===== config.mk =====
export PLATFORM = ihp-sg13g2
export DESIGN_NAME = trace_request_queue_flat
export DESIGN_NICKNAME = d
export VERILOG_FILES = /design/src/rtl/trace_request_queue_if.sv /design/src/rtl/trace_request_queue.sv /design/src/flat_wrapper.sv
export SDC_FILE = /design/constraint.sdc
export NUM_CORES = 1
export LEC_CHECK = 0
export ABC_AREA = 1
export ABC_CLOCK_PERIOD_IN_PS = 2700
export BUFFER_PORTS_ARGS = -buffer_cell sg13g2_buf_4
export CORE_AREA = 25 25 628 631
export CTS_CLUSTER_SIZE = 7
export DETAILED_ROUTE_END_ITERATION = 12
export DIE_AREA = 0 0 653 656
export PLACE_DENSITY_LB_ADDON = 0.2
export SYNTH_ARGS = -nofsm -noshare
export SYNTH_HDL_FRONTEND = slang
export SYNTH_SLANG_ARGS = --single-unit

===== constraint.sdc =====
create_clock -name clk -period 2.7 [get_ports clk]
set_input_delay 0.27 -clock clk [delete_from_list [all_inputs] [get_ports clk]]
set_output_delay 0.27 -clock clk [all_outputs]
set_load 0.05 [all_outputs]

===== src/rtl/trace_request_queue_if.sv =====
`default_nettype none
// ============================================================================
// Module      : trace_request_queue_if
// Description : Handshake bundle between the trace front end, the timestamped
//               request queue and the DDR5 controller scheduler. The queue
//               itself binds to the slave modport.
// Revision    : 1.0 - initial release
// ============================================================================
interface trace_request_queue_if #(
    parameter int MEM_ADDR_WIDTH = 36,
    parameter int CPU_CLK_WIDTH  = 32,
    parameter int CPU_CORE_WIDTH = 4,
    parameter int MEM_OPN_WIDTH  = 3,
    parameter int QUEUE_DEPTH    = 16
);
    localparam int CNT_W = $clog2(QUEUE_DEPTH + 1);

    // Control
    logic                      skip_en;

    // Enqueue side
    logic                      in_valid;
    logic                      in_ready;
    logic [CPU_CLK_WIDTH-1:0]  in_time;
    logic [CPU_CORE_WIDTH-1:0] in_core;
    logic [MEM_OPN_WIDTH-1:0]  in_opn;
    logic [MEM_ADDR_WIDTH-1:0] in_addr;

    // Issue side
    logic                      out_valid;
    logic                      out_ready;
    logic [CPU_CLK_WIDTH-1:0]  out_time;
    logic [CPU_CORE_WIDTH-1:0] out_core;
    logic [MEM_OPN_WIDTH-1:0]  out_opn;
    logic [MEM_ADDR_WIDTH-1:0] out_addr;

    // Status
    logic [CPU_CLK_WIDTH-1:0]  cycle;
    logic [CNT_W-1:0]          count;
    logic                      err_opn;
    logic [15:0]               err_cnt;

    modport slave (
        input  skip_en,
        input  in_valid, in_time, in_core, in_opn, in_addr,
        output in_ready,
        output out_valid, out_time, out_core, out_opn, out_addr,
        input  out_ready,
        output cycle, count, err_opn, err_cnt
    );

    modport master (
        output skip_en,
        output in_valid, in_time, in_core, in_opn, in_addr,
        input  in_ready,
        input  out_valid, out_time, out_core, out_opn, out_addr,
        output out_ready,
        input  cycle, count, err_opn, err_cnt
    );
endinterface
`default_nettype wire


===== src/rtl/trace_request_queue.sv =====
`default_nettype none
// ============================================================================
// Module      : trace_request_queue
// Description : In-order FIFO of parsed trace entries. The head entry is
//               released only once the internal CPU cycle counter reaches its
//               timestamp; optional skip mode jumps the counter forward to the
//               head timestamp instead of idling.
// Revision    : 1.0 - initial release
// ============================================================================
module trace_request_queue #(
    parameter int MEM_ADDR_WIDTH = 36,
    parameter int CPU_CLK_WIDTH  = 32,
    parameter int CPU_CORE_WIDTH = 4,
    parameter int MEM_OPN_WIDTH  = 3,
    parameter int QUEUE_DEPTH    = 16
) (
    input  wire                    clk,
    input  wire                    rst,
    trace_request_queue_if.slave   bus
);
    localparam int PTR_W = $clog2(QUEUE_DEPTH);
    localparam int CNT_W = $clog2(QUEUE_DEPTH + 1);

    localparam logic [MEM_OPN_WIDTH-1:0] c_OPN_MAX = MEM_OPN_WIDTH'(2);
    localparam logic [CNT_W-1:0]         c_FULL    = CNT_W'(QUEUE_DEPTH);
    localparam logic [15:0]              c_ERR_MAX = 16'hFFFF;

    // Entry storage (data path only, no reset needed)
    logic [CPU_CLK_WIDTH-1:0]  r_mem_time [QUEUE_DEPTH];
    logic [CPU_CORE_WIDTH-1:0] r_mem_core [QUEUE_DEPTH];
    logic [MEM_OPN_WIDTH-1:0]  r_mem_opn  [QUEUE_DEPTH];
    logic [MEM_ADDR_WIDTH-1:0] r_mem_addr [QUEUE_DEPTH];

    logic [PTR_W-1:0]          r_wr_ptr;
    logic [PTR_W-1:0]          r_rd_ptr;
    logic [CNT_W-1:0]          r_count;
    logic [CPU_CLK_WIDTH-1:0]  r_cycle;
    logic                      r_err_opn;
    logic [15:0]               r_err_cnt;

    logic [CPU_CLK_WIDTH-1:0]  w_head_time;
    logic                      w_in_ready;
    logic                      w_out_valid;
    logic                      w_push;
    logic                      w_store;
    logic                      w_drop;
    logic                      w_pop;
    logic                      w_not_empty;

    // Readiness is decoded purely from registered state so neither side sees
    // a combinational path from the other.
    assign w_head_time = r_mem_time[r_rd_ptr];
    assign w_not_empty = (r_count != '0);
    assign w_in_ready  = (r_count != c_FULL);
    assign w_out_valid = w_not_empty && (w_head_time <= r_cycle);

    // Invalid operation codes still complete the handshake but are discarded.
    assign w_push  = bus.in_valid && w_in_ready;
    assign w_store = w_push && (bus.in_opn <= c_OPN_MAX);
    assign w_drop  = w_push && (bus.in_opn >  c_OPN_MAX);
    assign w_pop   = w_out_valid && bus.out_ready;

    // Write accepted entries at the tail; the head slot is never overwritten
    // while occupied because a full queue refuses input.
    always_ff @(posedge clk) begin
        if (w_store) begin
            r_mem_time[r_wr_ptr] <= bus.in_time;
            r_mem_core[r_wr_ptr] <= bus.in_core;
            r_mem_opn[r_wr_ptr]  <= bus.in_opn;
            r_mem_addr[r_wr_ptr] <= bus.in_addr;
        end
    end

    // Pointer and occupancy bookkeeping; pointers wrap naturally at the depth.
    always_ff @(posedge clk or posedge rst) begin
        if (rst) begin
            r_wr_ptr <= '0;
            r_rd_ptr <= '0;
            r_count  <= '0;
        end else begin
            if (w_store) begin
                r_wr_ptr <= r_wr_ptr + PTR_W'(1);
            end
            if (w_pop) begin
                r_rd_ptr <= r_rd_ptr + PTR_W'(1);
            end
            if (w_store && !w_pop) begin
                r_count <= r_count + CNT_W'(1);
            end else if (!w_store && w_pop) begin
                r_count <= r_count - CNT_W'(1);
            end
        end
    end

    // CPU cycle counter: saturates, optionally skips idle time to the head.
    always_ff @(posedge clk or posedge rst) begin
        if (rst) begin
            r_cycle <= '0;
        end else if (r_cycle == '1) begin
            r_cycle <= r_cycle;
        end else if (bus.skip_en && w_not_empty && (w_head_time > r_cycle)) begin
            r_cycle <= w_head_time;
        end else begin
            r_cycle <= r_cycle + CPU_CLK_WIDTH'(1);
        end
    end

    // Dropped-entry reporting: one-cycle pulse plus saturating tally.
    always_ff @(posedge clk or posedge rst) begin
        if (rst) begin
            r_err_opn <= 1'b0;
            r_err_cnt <= '0;
        end else begin
            r_err_opn <= w_drop;
            if (w_drop && (r_err_cnt != c_ERR_MAX)) begin
                r_err_cnt <= r_err_cnt + 16'd1;
            end
        end
    end

    assign bus.in_ready  = w_in_ready;
    assign bus.out_valid = w_out_valid;
    assign bus.out_time  = w_head_time;
    assign bus.out_core  = r_mem_core[r_rd_ptr];
    assign bus.out_opn   = r_mem_opn[r_rd_ptr];
    assign bus.out_addr  = r_mem_addr[r_rd_ptr];
    assign bus.cycle     = r_cycle;
    assign bus.count     = r_count;
    assign bus.err_opn   = r_err_opn;
    assign bus.err_cnt   = r_err_cnt;

endmodule
`default_nettype wire


===== src/flat_wrapper.sv =====
// flat-port wrapper written by rule: the top's interface ports become plain ports
module trace_request_queue_flat 
#(
    parameter int MEM_ADDR_WIDTH = 36,
    parameter int CPU_CLK_WIDTH  = 32,
    parameter int CPU_CORE_WIDTH = 4,
    parameter int MEM_OPN_WIDTH  = 3,
    parameter int QUEUE_DEPTH    = 16
)
  (clk, rst, bus_skip_en, bus_in_valid, bus_in_time, bus_in_core, bus_in_opn, bus_in_addr, bus_in_ready, bus_out_valid, bus_out_time, bus_out_core, bus_out_opn, bus_out_addr, bus_out_ready, bus_cycle, bus_count, bus_err_opn, bus_err_cnt);
  trace_request_queue_if #(.MEM_ADDR_WIDTH(MEM_ADDR_WIDTH), .CPU_CLK_WIDTH(CPU_CLK_WIDTH), .CPU_CORE_WIDTH(CPU_CORE_WIDTH), .MEM_OPN_WIDTH(MEM_OPN_WIDTH), .QUEUE_DEPTH(QUEUE_DEPTH)) bus_i ();
  input  wire clk;
  input  wire rst;
  input wire logic [$bits(bus_i.skip_en)-1:0] bus_skip_en;
  input wire logic [$bits(bus_i.in_valid)-1:0] bus_in_valid;
  input wire logic [$bits(bus_i.in_time)-1:0] bus_in_time;
  input wire logic [$bits(bus_i.in_core)-1:0] bus_in_core;
  input wire logic [$bits(bus_i.in_opn)-1:0] bus_in_opn;
  input wire logic [$bits(bus_i.in_addr)-1:0] bus_in_addr;
  output wire logic [$bits(bus_i.in_ready)-1:0] bus_in_ready;
  output wire logic [$bits(bus_i.out_valid)-1:0] bus_out_valid;
  output wire logic [$bits(bus_i.out_time)-1:0] bus_out_time;
  output wire logic [$bits(bus_i.out_core)-1:0] bus_out_core;
  output wire logic [$bits(bus_i.out_opn)-1:0] bus_out_opn;
  output wire logic [$bits(bus_i.out_addr)-1:0] bus_out_addr;
  input wire logic [$bits(bus_i.out_ready)-1:0] bus_out_ready;
  output wire logic [$bits(bus_i.cycle)-1:0] bus_cycle;
  output wire logic [$bits(bus_i.count)-1:0] bus_count;
  output wire logic [$bits(bus_i.err_opn)-1:0] bus_err_opn;
  output wire logic [$bits(bus_i.err_cnt)-1:0] bus_err_cnt;
  assign bus_i.skip_en = bus_skip_en;
  assign bus_i.in_valid = bus_in_valid;
  assign bus_i.in_time = bus_in_time;
  assign bus_i.in_core = bus_in_core;
  assign bus_i.in_opn = bus_in_opn;
  assign bus_i.in_addr = bus_in_addr;
  assign bus_in_ready = bus_i.in_ready;
  assign bus_out_valid = bus_i.out_valid;
  assign bus_out_time = bus_i.out_time;
  assign bus_out_core = bus_i.out_core;
  assign bus_out_opn = bus_i.out_opn;
  assign bus_out_addr = bus_i.out_addr;
  assign bus_i.out_ready = bus_out_ready;
  assign bus_cycle = bus_i.cycle;
  assign bus_count = bus_i.count;
  assign bus_err_opn = bus_i.err_opn;
  assign bus_err_cnt = bus_i.err_cnt;
  trace_request_queue #(.MEM_ADDR_WIDTH(MEM_ADDR_WIDTH), .CPU_CLK_WIDTH(CPU_CLK_WIDTH), .CPU_CORE_WIDTH(CPU_CORE_WIDTH), .MEM_OPN_WIDTH(MEM_OPN_WIDTH), .QUEUE_DEPTH(QUEUE_DEPTH)) u_core (.clk(clk), .rst(rst), .bus(bus_i));
endmodule

Yosys cells after proc, flatten, opt, wreduce, memory -nomap -nowiden

Memory sizes are Yosys's and may differ from the RTL's.
Cells that the tools add are included.

Bits in registers: 62
RAM bits: 1200
Bits of input ports: 80
Output and inout port bits: 131
Memories kept: 4

Add/sub/neg operators: 6
Magnitude comparators: 4
Equal/unequal tests: 3
Multiplexer cells: 5
Reductions and logical operators: 14

Memory list:

| memory            | depth | bits a word | read ports | clocked after memory_dff | write ports | RTL line                  | text |
|---|---|---|---|---|---|---|---|
| u_core.r_mem_addr | 16    | 36          | 1          | 0                        | 1           | trace_request_queue.sv:32 | `logic [MEM_ADDR_WIDTH-1:0] r_mem_addr [QUEUE_DEPTH];` |
| u_core.r_mem_time | 16    | 32          | 1          | 0                        | 1           | trace_request_queue.sv:29 | `logic [CPU_CLK_WIDTH-1:0] r_mem_time [QUEUE_DEPTH];` |
| u_core.r_mem_core | 16    | 4           | 1          | 0                        | 1           | trace_request_queue.sv:30 | `logic [CPU_CORE_WIDTH-1:0] r_mem_core [QUEUE_DEPTH];` |
| u_core.r_mem_opn  | 16    | 3           | 1          | 0                        | 1           | trace_request_queue.sv:31 | `logic [MEM_OPN_WIDTH-1:0] r_mem_opn [QUEUE_DEPTH];` |

Operator list:

| kind                  | number |
|---|---|
| $add 32x1->32 const B | 1 |
| $eq 32x32->1 const B  | 1 |
| $gt 32x32->1          | 1 |
| $le 32x32->1          | 1 |
| $mux 32               | 1 |
| $add 16x1->16 const B | 1 |
| $ne 16x16->1 const B  | 1 |
| $logic_and 1x1->1     | 10 |
| $mux 5                | 2 |
| $add 4x1->4 const B   | 2 |
| $add 5x1->5 const B   | 1 |
| $ne 5x5->1 const B    | 1 |
| $reduce_bool 5->1     | 1 |
| $sub 5x1->5 const B   | 1 |
| $gt 3x2->1 const B    | 1 |
| $le 3x2->1 const B    | 1 |
| $logic_not 1->1       | 2 |
| $mux 1                | 2 |
| $reduce_bool 2->1     | 1 |

Depth between registers and ports, before layout

Gate-level depths: netlist (run 1).

Word-level depth: 7
Depth in mapped cells: 32
Depth with buffers taken out: 28

Least setup slack after synthesis (run 1)

No wires, ideal clock.

Kind: register to register
Start: register u_core.r_cycle[0] (netlist: u_core.bus.cycle[0])
End: register u_core.r_cycle[20] (netlist: u_core.bus.cycle[20])
Library setup time: 0.128 ns
Data arrival time: 2.589 ns
Data required time: 2.572 ns
Setup slack: -0.017 ns
Cell stages (with the launch flop): 26
Clock period less this slack: 2.717 ns
Path through: dfrbpq_1 buf_8 nand2_2 nor2_2 nand2_2 nor2_2 nand2_2 nor2_2 nand2_2 nor2_2 nand2_2 nor2_2 nand2_2 nor3_2 nand4_1 buf_4 nor3_2 nand4_1 buf_4 nor3_2 nand4_1 nor3_2 nand4_1 buf_4 buf_16 o21ai_1

Cells in the longest elaborated chain, start to end: 3
Elaborated cells between the ends (all ways): 5

Ends and longest elaborated chain:

| what                     | RTL line                   | text |
|---|---|---|
| start: declaration       | trace_request_queue.sv:37  | `logic [CPU_CLK_WIDTH-1:0] r_cycle;` |
| start signal: assignment | trace_request_queue.sv:100 | `r_cycle <= r_cycle;` |
| start signal: assignment | trace_request_queue.sv:102 | `r_cycle <= w_head_time;` |
| start signal: assignment | trace_request_queue.sv:104 | `r_cycle <= r_cycle + CPU_CLK_WIDTH'(1);` |
| $gt 32x32->1             | trace_request_queue.sv:101 | `end else if (bus.skip_en && w_not_empty && (w_head_time > r_cycle)) begin` |
| $logic_and 1x1->1        | trace_request_queue.sv:101 |  |
| $mux 32                  | trace_request_queue.sv:101 |  |

Parallel ways exist; a longest one is shown, timed or not.
A chain may end at the register's enable or synchronous reset.

Worst setup path in the final report (run 1)

Start: register u_core.r_rd_ptr[0]
End: output port bus_out_valid

Cells in the longest elaborated chain, start to end: 3

Ends and longest elaborated chain:

| what                     | RTL line                  | text |
|---|---|---|
| start: declaration       | trace_request_queue.sv:35 | `logic [PTR_W-1:0] r_rd_ptr;` |
| start signal: assignment | trace_request_queue.sv:85 | `r_rd_ptr <= r_rd_ptr + PTR_W'(1);` |
| $mem_v2 16x32            | --                        |  |
| $le 32x32->1             | trace_request_queue.sv:55 | `assign w_out_valid = w_not_empty && (w_head_time <= r_cycle);` |
| $logic_and 1x1->1        | trace_request_queue.sv:55 |  |
| end: declaration         | flat_wrapper.sv:21        | `output wire logic [$bits(bus_i.out_valid)-1:0] bus_out_valid;` |

No other way between the ends.

==> qor.csv, run 1 <==
stage,metric,value,unit
floorplanning,die_w,653,µm
placed_design,dp_hpwl,220000,µm
worst_setup_path,crit_top_cell,nand2_2,
route,drtPass1Iterations,5,
layout,final_layout_size_suffix_gt1_share,11.8,%
worst_setup_path,r2r_end,u_core.bus.count[4]$_DFFE_PP0P_,
sta,holdWs,0.110,ns
power_and_ir_drop,powerDensity,613,nW/µm²
grt,antenna_found_initial,2,
sta,fin_ws,-0.153,ns
floorplanning,die_y,656,µm
yosys,syn_area,108000,µm²
worst_setup_path,cp.arrival,2.58,ns
worst_setup_path,worst-r2r-cell-count,30,
floorplanning,tap_cells,0,
clock_tree,clk_path_buf_depth,4,
run,max-cap-violations,0,
clock_tree,cts_tree,done,
worst_setup_path,cp_max_fo,8,
yosys,yosysUniqueCellTypes,31,
worst_setup_path,r2r-start,u_core.r_rd_ptr[0]$_DFFE_PP0P_,
min_path,min_to,u_core.r_mem_time[0][24]$_DFFE_PP_,
worst_setup_path,r2r_slack,-0.08,ns
sta,max_slew_margin,85.3,%
route,route.metal4.wl,6310,µm
worst_setup_path,required,2.43,ns
route,drc,0,
layout,fin_area,141000,µm²
route,wirelength_metal2,153000,µm
sta,drv_slew,0,
grt,grtUsageTotal,8.35,%
grt,grt_pass1_wl,415000,µm
route,viasPerCell,5.71,
clock_tree,cts-root-buf,buf_16,
sta,finalCritPeriodShare,106,%
yosys,synth_top_area_share,57.0,%
grt,grt_max_degree,17,
yosys,synthTopCellsByCount,"1635 x nand2_1, 1315 x o21ai_1, 1262 x dfrbpq_1, 553 x nand3_1, 504 x buf_1",
floorplanning,ios,211,
worst_setup_path,cp-end-kind,output port,
floorplanning,row_count,159,
layout,area_growth,29.6,%
sta,drv_fanout,1,
yosys,synth_area_leader_cell,dfrbpq_1,
sta,min_period,2.85,ns
route,routedWlPerCell,31.1,µm
placed_design,dpl_cell_area,127000,µm²
yosys,ys_warn_count,1,
yosys,ys_top_cells_by_area,"dfrbpq_1 57%, o21ai_1 11%, nand2_1 11%",
min_path,whs_path_depth,3,
grt,grt.overflow.total,0,
worst_setup_path,cp_cell_sequence,buf_8 -> buf_16 -> buf_16 -> nand2b_1 -> nand3_1 -> nand3_1 -> nand3_1 -> buf_4 -> buf_2 -> nand2_2 -> nand2_2 -> nand2_2 -> nor2_2 -> nand2_2 -> buf_8 -> nor2_2 -> buf_2 -> buf_1 -> nand3b_1 -> nand2b_1 -> buf_2 -> a21oi_2 -> buf_8,
route,drt_iter0_drc,2392,
route,num_vias,52344,
power_and_ir_drop,power_leakage,14700,nW
clock_tree,cts_buffers,230,
floorplanning,die-area,428000,µm²
route,wirelength,285000,µm
worst_setup_path,max_stage_delay,0.24,ns
worst_setup_path,crit_type,flip-flop to output port,
yosys,syn_area_per_cell,15.9,µm²
yosys,netlist_instances,6807,
sta,worst_slew_pin_slew,0.367,ns
sta,rsz0062_at_grt,yes,
yosys,synth_ff_type,dfrbpq_1,
placed_design,place.gp.congestion,0.476,
yosys,synth_most_common_cell,nand2_1,
status,outcome,"finished, violations left",
sta,max_freq,0.350,GHz
worst_setup_path,startpoint_type,flip-flop,
floorplanning,coreArea,362000,µm²
worst_setup_path,cp_num_buf_inv,10,
power_and_ir_drop,peakVddDrop,59.2,mV
yosys,ys_ff_latch,1262,
route,wl_metal3,126000,µm
yosys,yosysSeqAreaShare,57.0,%
grt,grt_pass1_vias,53706,
clock_tree,clock_latency,0.45,ns
min_path,hold_path_startpoint,bus_in_time[24],
clock_tree,cts.sinks,1262,
worst_setup_path,cp_slowest_cell,dfrbpq_2,
clock_tree,clk_pin_slew_worst_paths,0.02,ns
route,postRouteAntennaNets,0,
layout,num-nets-final,9238,
worst_setup_path,path_delay_family,simple AND/OR/NAND/NOR gates,
min_path,hp-class,primary input to flip-flop,
status,violations,"max-fanout violations, negative setup slack",
power_and_ir_drop,total_power,86.2,mW
sta,skew,0.0206,ns
layout,fillers,22767,
clock_tree,cts_max_level,5,
floorplanning,start_util,30.0,%
sta,hold_viol_final,0,
sta,setup_viol,12,
placed_design,numPortBuffers,210,
## through the flow
step                instances  worst slack, ns  utilization (%)  setup TNS [ns]
finish                   9169           -0.153             38.8          -0.462
global route             9168           -0.424             38.8           -8.51
CTS                      9156           -0.273             38.6          -0.393
detailed placement       8810           -0.297             35.0           -9.18
global placement         8808           -0.303             35.0           -7.31
floorplan                8006          -0.0169                -          -0.203
## worst register-to-register path: cells and delay by family (launching register included)
kind                      cells  stage delay [ns]
and+or+nand+nor              18             1.33
buffers and inverters        10             0.88
DFF                           1             0.24
xor gates and xnor gates      2             0.22
## cell families after synthesis
| group | share of synthesized area (%) |
|---|---|
| AOI/OAI and AO/OA | 14.9 |
| buffers and inverters | 5.75 |
| and+or+nand+nor | 21.7 |
| other | 0.00669 |
| DFF | 57.0 |
| muxes | 0.234 |
| xor gates and xnor gates | 0.401 |
## power breakdown
part	switching (mW)	internal [mW]
combinational	16.2	11.5
clock	6.33	13.0
sequential	2.85	36.2
total	25.4	60.8
## state kept, by name, summed over array words and instances, names as in the netlist
| signal | cells |
|---|---|
| u_core.bus.err_opn | 1 |
| u_core.r_mem_time | 512 |
| u_core.r_wr_ptr | 4 |
| u_core.r_rd_ptr | 4 |
| u_core.r_mem_addr | 576 |
| u_core.bus.err_cnt | 16 |
| u_core.r_mem_core | 64 |
| u_core.r_mem_opn | 48 |
| u_core.bus.count | 5 |
| u_core.bus.cycle | 32 |
## layout by cell type (no fill, tap or decap), types with 6 or more instances in the layout
cell and count:
buf_8 124, nand2_1 1582, nor3_1 31, and2_1 19, o21ai_1 1315, nor2_1 164, buf_16 253, buf_1 745
inv_2 6, buf_4 379, mux2_1 14, nand2b_1 444, dfrbpq_1 1258, nor2b_1 53, nand3_1 553, a21oi_1 279
buf_2 214, nand4_1 6, a221oi_1 46, a21oi_2 6, nand2_2 61, nor2_2 21, dlygate4sd3_1 55, inv_1 198
a22oi_1 78, xnor2_1 30, tiehi 1200, a21o_1 10, nor3_2 8
## metal layers
metal   share of wire, %  track usage, %
Metal2                53            20.0
Metal4               2.2           0.145
Metal5            0.0028               0
Metal3                44            13.8
## cell type report
cell class	count	area, µm²	area share [%]
Clock buffer	242	11000	7.81
Multi-Input combinational cell	4729	40700	29.0
Tie cell	1200	8710	6.20
Antenna cell	1	5.44	0.00387
Timing Repair Buffer	1528	17200	12.2
Inverter	207	1150	0.821
Sequential cell	1262	61800	44.0
## how the worst max path moves through the flow
stage | slack (ns) | end | depth (start not counted) | start
floorplan | -0.02 | u_core.bus.cycle[20]$_DFFE_PP0N_ | 25 | u_core.bus.cycle[0]$_DFFE_PP0N_
global placement | -0.30 | u_core.bus.count[3]$_DFFE_PP0P_ | 29 | u_core.r_rd_ptr[0]$_DFFE_PP0P_
detailed placement | -0.30 | u_core.bus.count[3]$_DFFE_PP0P_ | 29 | u_core.r_rd_ptr[0]$_DFFE_PP0P_
CTS | -0.27 | bus_out_valid | 21 | u_core.r_rd_ptr[0]$_DFFE_PP0P_
global route | -0.42 | bus_out_valid | 23 | u_core.r_rd_ptr[0]$_DFFE_PP0P_
finish | -0.15 | bus_out_valid | 23 | u_core.r_rd_ptr[0]$_DFFE_PP0P_
## what timing repair did
item                                   in CTS  in global routing
pin swaps                                  21                 55
setup buffers                              51                 24
endpoints found under the hold margin     112                  0
hold buffers                               55                  0
setup endpoints to repair                  84                 82
gates resized for setup                   198                167
Power figures use the tool's default switching activity.
==> run 2: changes to the inputs <==
--- a/config.mk
+++ b/config.mk
@@ -6,7 +6,7 @@
 export NUM_CORES = 1
 export LEC_CHECK = 0
 export ABC_AREA = 1
-export ABC_CLOCK_PERIOD_IN_PS = 2700
+export ABC_CLOCK_PERIOD_IN_PS = 2950
 export BUFFER_PORTS_ARGS = -buffer_cell sg13g2_buf_4
 export CORE_AREA = 25 25 628 631
 export CTS_CLUSTER_SIZE = 7
==> constraint.sdc (replaced) <==
create_clock -name clk -period 2.95 [get_ports clk]
set_input_delay 0.295 -clock clk [delete_from_list [all_inputs] [get_ports clk]]
set_output_delay 0.295 -clock clk [all_outputs]
set_load 0.05 [all_outputs]
==> run 2 against run 1 <==
Net effect: the run ends with max-fanout violations unresolved; clock skew fell by 0.0012 ns; clock-buffer cell count did not move; via count is 0.50% lower.
==> qor.csv, run 2 (synthesis gave the netlist of run 1 again) <==
stage,metric,value,unit,change
status,outcome,"finished, violations left",,
status,violations,max-fanout violations,,
power_and_ir_drop,peakVddDrop,24.9,mV,-58%
placed_design,numPortBuffers,210,,unchanged
placed_design,dp_cells,8751,,-0.67%
layout,fin_area,139000,µm²,-1.2%
grt,grt_max_degree,17,,unchanged
layout,top_register,u_core.r_mem_addr,,
sta,tns,0,ns,+0.462 ns
route,route.metal4.wl,6170,µm,-2.4%
run,max-cap-violations,0,,unchanged
route,wirelength,282000,µm,-1.0%
placed_design,dpl_cell_area,125000,µm²,-1.4%
clock_tree,clock_latency,0.45,ns,about the same
floorplanning,ios,211,,unchanged
worst_setup_path,startpoint,u_core.r_rd_ptr[1]$_DFFE_PP0P_,,
clock_tree,clk_path_buf_depth,4,,unchanged
worst_setup_path,crit_end,u_core.bus.count[2]$_DFFE_PP0P_,,
layout,fin_cells,9124,,-0.49%
clock_tree,cts_buffers,230,,unchanged
route,wirelength_metal2,149000,µm,-2.4%
clock_tree,cts_tree,done,,
layout,mostFrequentLayoutCells,"1583 x nand2_1, 1315 x o21ai_1, 1259 x dfrbpq_1, 1200 x tiehi, 801 x buf_1",,
sta,drv_slew,0,,unchanged
floorplanning,coreArea,362000,µm²,unchanged
worst_setup_path,cp-end-kind,flip-flop,,
sta,fin_ws,0.0345,ns,+0.188 ns
worst_setup_path,crit_top_cell,buf_1,,
route,routedWlPerCell,30.9,µm,-0.55%
route,postRouteAntennaNets,0,,unchanged
layout,mostFrequentLayoutCell,nand2_1,,
route,drc,0,,unchanged
grt,grt.overflow.total,0,,unchanged
clock_tree,cts.sinks,1262,,unchanged
worst_setup_path,cp_max_fo,6,,-2
power_and_ir_drop,powerDensity,562,nW/µm²,-8.3%
floorplanning,die-area,428000,µm²,unchanged
route,wl_metal3,127000,µm,+0.69%
power_and_ir_drop,power_leakage,14700,nW,+0.32%
floorplanning,tap_cells,0,,unchanged
clock_tree,clk_pin_slew_worst_paths,0.02,ns,about the same
layout,area_growth,28.0,%,
floorplanning,start_util,30.0,%,unchanged
layout,final_layout_size_suffix_gt1_share,11.0,%,-0.77 points
sta,setup_viol,0,,-12
worst_setup_path,startpoint_type,flip-flop,,
sta,worst_slew_pin_slew,0.437,ns,+0.0695 ns
placed_design,dp_slack,-0.211,ns,+0.0864 ns
worst_setup_path,r2r_slack,0.03,ns,+0.11 ns
worst_setup_path,cp.arrival,3.22,ns,+0.64 ns
worst_setup_path,crit_type,flip-flop to flip-flop,,
grt,grt_pass1_vias,53330,,-0.70%
grt,metal3_usage,13.8,%,+0.038 points
route,num_vias,52084,,-0.50%
min_path,hp-class,primary input to flip-flop,,
layout,postLayoutCoreUtil,38.4,%,-0.48 points
worst_setup_path,max_stage_delay,0.25,ns,about the same
route,drt_iter0_drc,2310,,-3.4%
route,viasPerCell,5.71,,about the same
sta,holdWs,0.108,ns,-0.00247 ns
sta,drv_fanout,1,,unchanged
clock_tree,cts_max_level,5,,unchanged
sta,rsz0062_at_grt,yes,,
placed_design,dp_hpwl,216000,µm,-1.7%
sta,max_slew_margin,82.6,%,-2.8 points
layout,largest_reg_flops,576,,unchanged
layout,num-nets-final,9194,,-0.48%
power_and_ir_drop,total_power,78.1,mW,-9.5%
worst_setup_path,worst-r2r-cell-count,30,,unchanged
grt,grt_pass1_wl,411000,µm,-0.96%
layout,diodes,0,,-1
sta,skew,0.0194,ns,-0.00122 ns
sta,max_freq,0.343,GHz,
worst_setup_path,cp_slowest_cell,dfrbpq_2,,
layout,reg.largest.list,"u_core.r_mem_addr x576, u_core.r_mem_time x512, u_core.r_mem_core x64",,
grt,antenna_found_initial,3,,+1
grt,grtUsagemetal2,19.6,%,-0.42 points
grt,grtUsageTotal,8.26,%,-0.093 points
sta,hold_viol_final,0,,unchanged
worst_setup_path,r2r-start,u_core.r_rd_ptr[1]$_DFFE_PP0P_,,
floorplanning,row_count,159,,unchanged
floorplanning,die_y,656,µm,unchanged
floorplanning,die_w,653,µm,unchanged
route,drtPass1Iterations,5,,unchanged
sta,min_period,2.92,ns,
worst_setup_path,r2r_end,u_core.bus.count[2]$_DFFE_PP0P_,,
sta,finalCritPeriodShare,98.8,%,
worst_setup_path,required,3.26,ns,+0.83 ns
grt,grt_use_metal4,0.105,%,-0.040 points
clock_tree,cts-root-buf,buf_16,,
grt,busiest_layer,Metal2,,
placed_design,place.gp.congestion,0.470,,-1.2%
min_path,hold_path_startpoint,bus_in_addr[34],,
[run 2: cell count changes in the layout (fill, tap and decap cells not counted), moves of 3 or more]
cell,change
inv_2,+3
buf_8,-49
inv_1,-3
dlygate4sd3_1,-19
buf_4,-45
buf_16,-4
buf_2,+17
buf_1,+56
[run 2: critical path, delay by kind of cell (launching register included)]
family	cells	cell delay (ns)
xor+xnor	1	0.08
compound gates	1	0.08
flops	1	0.25
simple gates	17	1.40
buf+inv	11	0.95
[run 2: report_power, final]
group	internal, mW	total, mW	switching (mW)
Clock	11.9	17.8	5.82
Sequential	33.2	35.8	2.59
Combinational	9.88	24.6	14.7
Total	55.0	78.1	23.1
[run 2: how the worst min path moves through the flow]
stage	endpoint	cells after the start
floorplan	u_core.r_mem_opn[1][2]$_DFFE_PP_	2
global placement	u_core.r_mem_opn[5][2]$_DFFE_PP_	2
detailed placement	u_core.r_mem_opn[5][2]$_DFFE_PP_	2
CTS	u_core.r_mem_time[15][0]$_DFFE_PP_	3
global route	u_core.r_mem_time[10][1]$_DFFE_PP_	3
finish	u_core.r_mem_addr[3][34]$_DFFE_PP_	3
[run 2: routing by layer]
metal / vias to the layer above / share of wire [%]
Metal1: 27098 / -
Metal2: 24266 / 53
Metal3: 715 / 45
Metal4: 5 / 2.2
Metal5: - / 0.0089
[run 2: final cells by class]
| type | count | area, µm² |
|---|---|---|
| Sequential cell | 1262 | 61800 |
| Fill cell | 22967 | 223000 |
| Tie cell | 1200 | 8710 |
| Clock buffer | 242 | 11000 |
| Timing Repair Buffer | 1484 | 15400 |
| Inverter | 207 | 1170 |
| Multi-Input combinational cell | 4729 | 40700 |
[run 2: what timing repair did]
item | CTS | global route
resized for setup | 230 | 174
hold endpoints to repair | 73 | 0
pin swaps | 34 | 51
endpoints found under the setup margin | 85 | 83
setup buffers | 49 | 62
hold buffers | 36 | 0
==> run 3: changes to the inputs <==
--- a/config.mk
+++ b/config.mk
@@ -8,10 +8,10 @@
 export ABC_AREA = 1
 export ABC_CLOCK_PERIOD_IN_PS = 2950
 export BUFFER_PORTS_ARGS = -buffer_cell sg13g2_buf_4
-export CORE_AREA = 25 25 628 631
+export CORE_AREA = 25 25 535 741
 export CTS_CLUSTER_SIZE = 7
 export DETAILED_ROUTE_END_ITERATION = 12
-export DIE_AREA = 0 0 653 656
+export DIE_AREA = 0 0 560 766
 export PLACE_DENSITY_LB_ADDON = 0.2
 export SYNTH_ARGS = -nofsm -noshare
 export SYNTH_HDL_FRONTEND = slang
==> run 3 against run 2 <==
Net effect: the flow finishes with violations (max-fanout violations, negative setup slack); sequential power about the same; design area rose by 0.33%; setup slack got worse by 0.15 ns; clock-buffer cell count unchanged; die area is 0.14% higher; utilization fell by 0.064 points; combinational power is 2% higher; maximum frequency fell by 5.0%; worst hold slack improved by 0.022 ns; power grew 0.83%.
==> qor.csv, run 3 (synthesis gave the netlist of run 1 again) <==
stage,metric,value,unit,change
status,outcome,"finished, violations left",,
status,violations,"max-fanout violations, negative setup slack",,
worst_setup_path,cp_max_fo,2,,-4
route,postRouteAntennaNets,0,,unchanged
route,drc,0,,unchanged
clock_tree,cts_max_level,5,,unchanged
grt,grt_pass1_vias,53012,,-0.60%
route,num_vias,53156,,+2.1%
clock_tree,clock_latency,0.45,ns,about the same
worst_setup_path,startpoint_type,flip-flop,,
floorplanning,die_y,766,µm,+17%
worst_setup_path,cp_slowest_cell,dfrbpq_1,,
grt,grt_pass1_wl,420000,µm,+2.2%
power_and_ir_drop,peakVddDrop,35.7,mV,+43%
grt,metal3_usage,13.2,%,-0.59 points
sta,max_slew_margin,84.1,%,+1.5 points
min_path,whs_path_depth,3,,unchanged
sta,holdWs,0.130,ns,+0.0224 ns
grt,grtUsagemetal2,21.5,%,+1.9 points
sta,max_freq,0.326,GHz,-5.0%
layout,top_register,u_core.r_mem_addr,,
clock_tree,cts.sinks,1262,,unchanged
placed_design,dp_hpwl,226000,µm,+4.9%
floorplanning,ios,211,,unchanged
route,drt_iter0_drc,2887,,+25%
layout,num-nets-final,9222,,+0.30%
sta,skew,0.0238,ns,+0.00443 ns
clock_tree,cts_tree,done,,
floorplanning,die_w,560,µm,-14%
grt,grt_use_metal4,0.450,%,+0.34 points
worst_setup_path,worst-r2r-cell-count,41,,+37%
route,routedWlPerCell,32.2,µm,+3.9%
placed_design,place.gp.congestion,0.500,,+6.3%
grt,busiest_layer,Metal2,,
clock_tree,cts_buffers,230,,unchanged
sta,worst_slew_pin_slew,0.400,ns,-0.0372 ns
clock_tree,clk_path_buf_depth,4,,unchanged
route,viasPerCell,5.81,,+1.7%
grt,grtUsageTotal,8.60,%,+0.34 points
floorplanning,tap_cells,0,,unchanged
floorplanning,coreArea,364000,µm²,+0.49%
power_and_ir_drop,total_power,78.7,mW,+0.83%
clock_tree,clk_pin_slew_worst_paths,0.02,ns,about the same
grt,grt_max_degree,17,,unchanged
worst_setup_path,cp.arrival,3.39,ns,+0.17 ns
placed_design,numPortBuffers,210,,unchanged
worst_setup_path,cp-end-kind,flip-flop,,
worst_setup_path,crit_type,flip-flop to flip-flop,,
sta,rsz0062_at_grt,yes,,
layout,final_layout_size_suffix_gt1_share,10.5,%,-0.50 points
clock_tree,cts-root-buf,buf_16,,
sta,drv_fanout,1,,unchanged
sta,hold_viol_final,0,,unchanged
floorplanning,start_util,29.8,%,-0.15 points
grt,antenna_found_initial,6,,+3
power_and_ir_drop,powerDensity,565,nW/µm²,+0.50%
layout,fillers,23128,,+0.70%
layout,area_growth,28.4,%,
worst_setup_path,required,3.27,ns,about the same
power_and_ir_drop,power_leakage,14800,nW,+0.44%
grt,grt.overflow.total,0,,unchanged
layout,reg.largest.list,"u_core.r_mem_addr x576, u_core.r_mem_time x512, u_core.r_mem_core x64",,
sta,min_period,3.07,ns,+0.153 ns
layout,mostFrequentLayoutCell,nand2_1,,
sta,setup_viol,6,,+6
run,max-cap-violations,0,,unchanged
min_path,hp-class,primary input to flip-flop,,
floorplanning,row_count,189,,+19%
route,drtPass1Iterations,5,,unchanged
layout,mostFrequentLayoutCells,"1580 x nand2_1, 1315 x o21ai_1, 1258 x dfrbpq_1, 1200 x tiehi, 847 x buf_1",,
floorplanning,die-area,429000,µm²,+0.14%
worst_setup_path,max_stage_delay,0.18,ns,-0.07 ns
sta,finalCritPeriodShare,104,%,+5.2 points
route,wirelength,294000,µm,+4.3%
sta,fin_ws,-0.119,ns,-0.153 ns
sta,drv_slew,0,,unchanged
worst_setup_path,crit_top_cell,buf_1,,
layout,largest_reg_flops,576,,unchanged
[run 3: cell count changes in the layout (fill, tap and decap cells not counted), moves of 3 or more]
cell / change
buf_2: -40
buf_16: +3
inv_2: -3
buf_8: +7
inv_1: +3
dlygate4sd3_1: +15
nand2_2: +3
buf_4: -3
buf_1: +46
nand2_1: -3
nor2_2: -6
nor2_1: +6
[run 3: report_power, final]
group / internal [mW] / switching [mW]
clock: 11.9 / 5.81
sequential: 33.2 / 2.63
combinational: 10.1 / 15.1
[run 3: layout make-up]
class	instances	area, µm²	share of cell area, %
antenna	2	10.9	0.00781
multi-input combinational	4729	40700	29.2
inverter	207	1160	0.834
clock buffer	242	11000	7.88
timing repair buffer	1512	15900	11.4
tie	1200	8710	6.25
sequential	1262	61800	44.4
[run 3: through the flow]
step                      std cells  TNS [ns]  util (%)  area [µm²]  worst slack (ns)
after CTS                      9063    -0.279      37.9      138000            -0.203
after global routing           9153     -8.31      38.3      139000            -0.408
final                          9154    -0.260      38.3      139000            -0.119
after floorplan                8006         0         -      117000             0.233
after detailed placement       8748    -11.52      34.4      125000            -0.510
after global placement         8745     -2.76      34.4      125000            -0.393
[run 3: critical path: cells and delay by family (launching register included)]
| family | cells | cell delay (ns) |
|---|---|---|
| buffers and inverters | 36 | 2.48 |
| AO/OA/AOI/OAI | 1 | 0.07 |
| AND/OR/NAND/NOR | 4 | 0.22 |
| flip-flops | 1 | 0.18 |
[run 3: final timing paths]
path | from | end | slack, ns
max | u_core.bus.cycle[0]$_DFFE_PP0N_ | u_core.bus.cycle[2]$_DFFE_PP0N_ | -0.12
min | bus_in_addr[2] | u_core.r_mem_addr[15][2]$_DFFE_PP_ | 0.13
max reg2reg | u_core.bus.cycle[0]$_DFFE_PP0N_ | u_core.bus.cycle[2]$_DFFE_PP0N_ | -0.12
min reg2reg | u_core.r_mem_opn[5][2]$_DFFE_PP_ | u_core.r_mem_opn[5][2]$_DFFE_PP_ | 0.27
max in group asynchronous | rst | u_core.r_rd_ptr[0]$_DFFE_PP0P_ | 2.04
min in group asynchronous | rst | u_core.bus.err_cnt[1]$_DFFE_PP0P_ | 0.28
[run 3: metal layers]
layer	up-vias	wire [µm]
Metal1	27163	-
Metal3	975	123000
Metal2	25014	162000
Metal5	-	31
Metal4	4	9650
[run 3: repair_timing]
action / CTS / global route
hold buffers: 41 / 10
pin swaps: 31 / 39
resized for setup: 199 / 165
hold endpoints to repair: 77 / 27
setup buffers: 34 / 85
setup endpoints to repair: 84 / 82
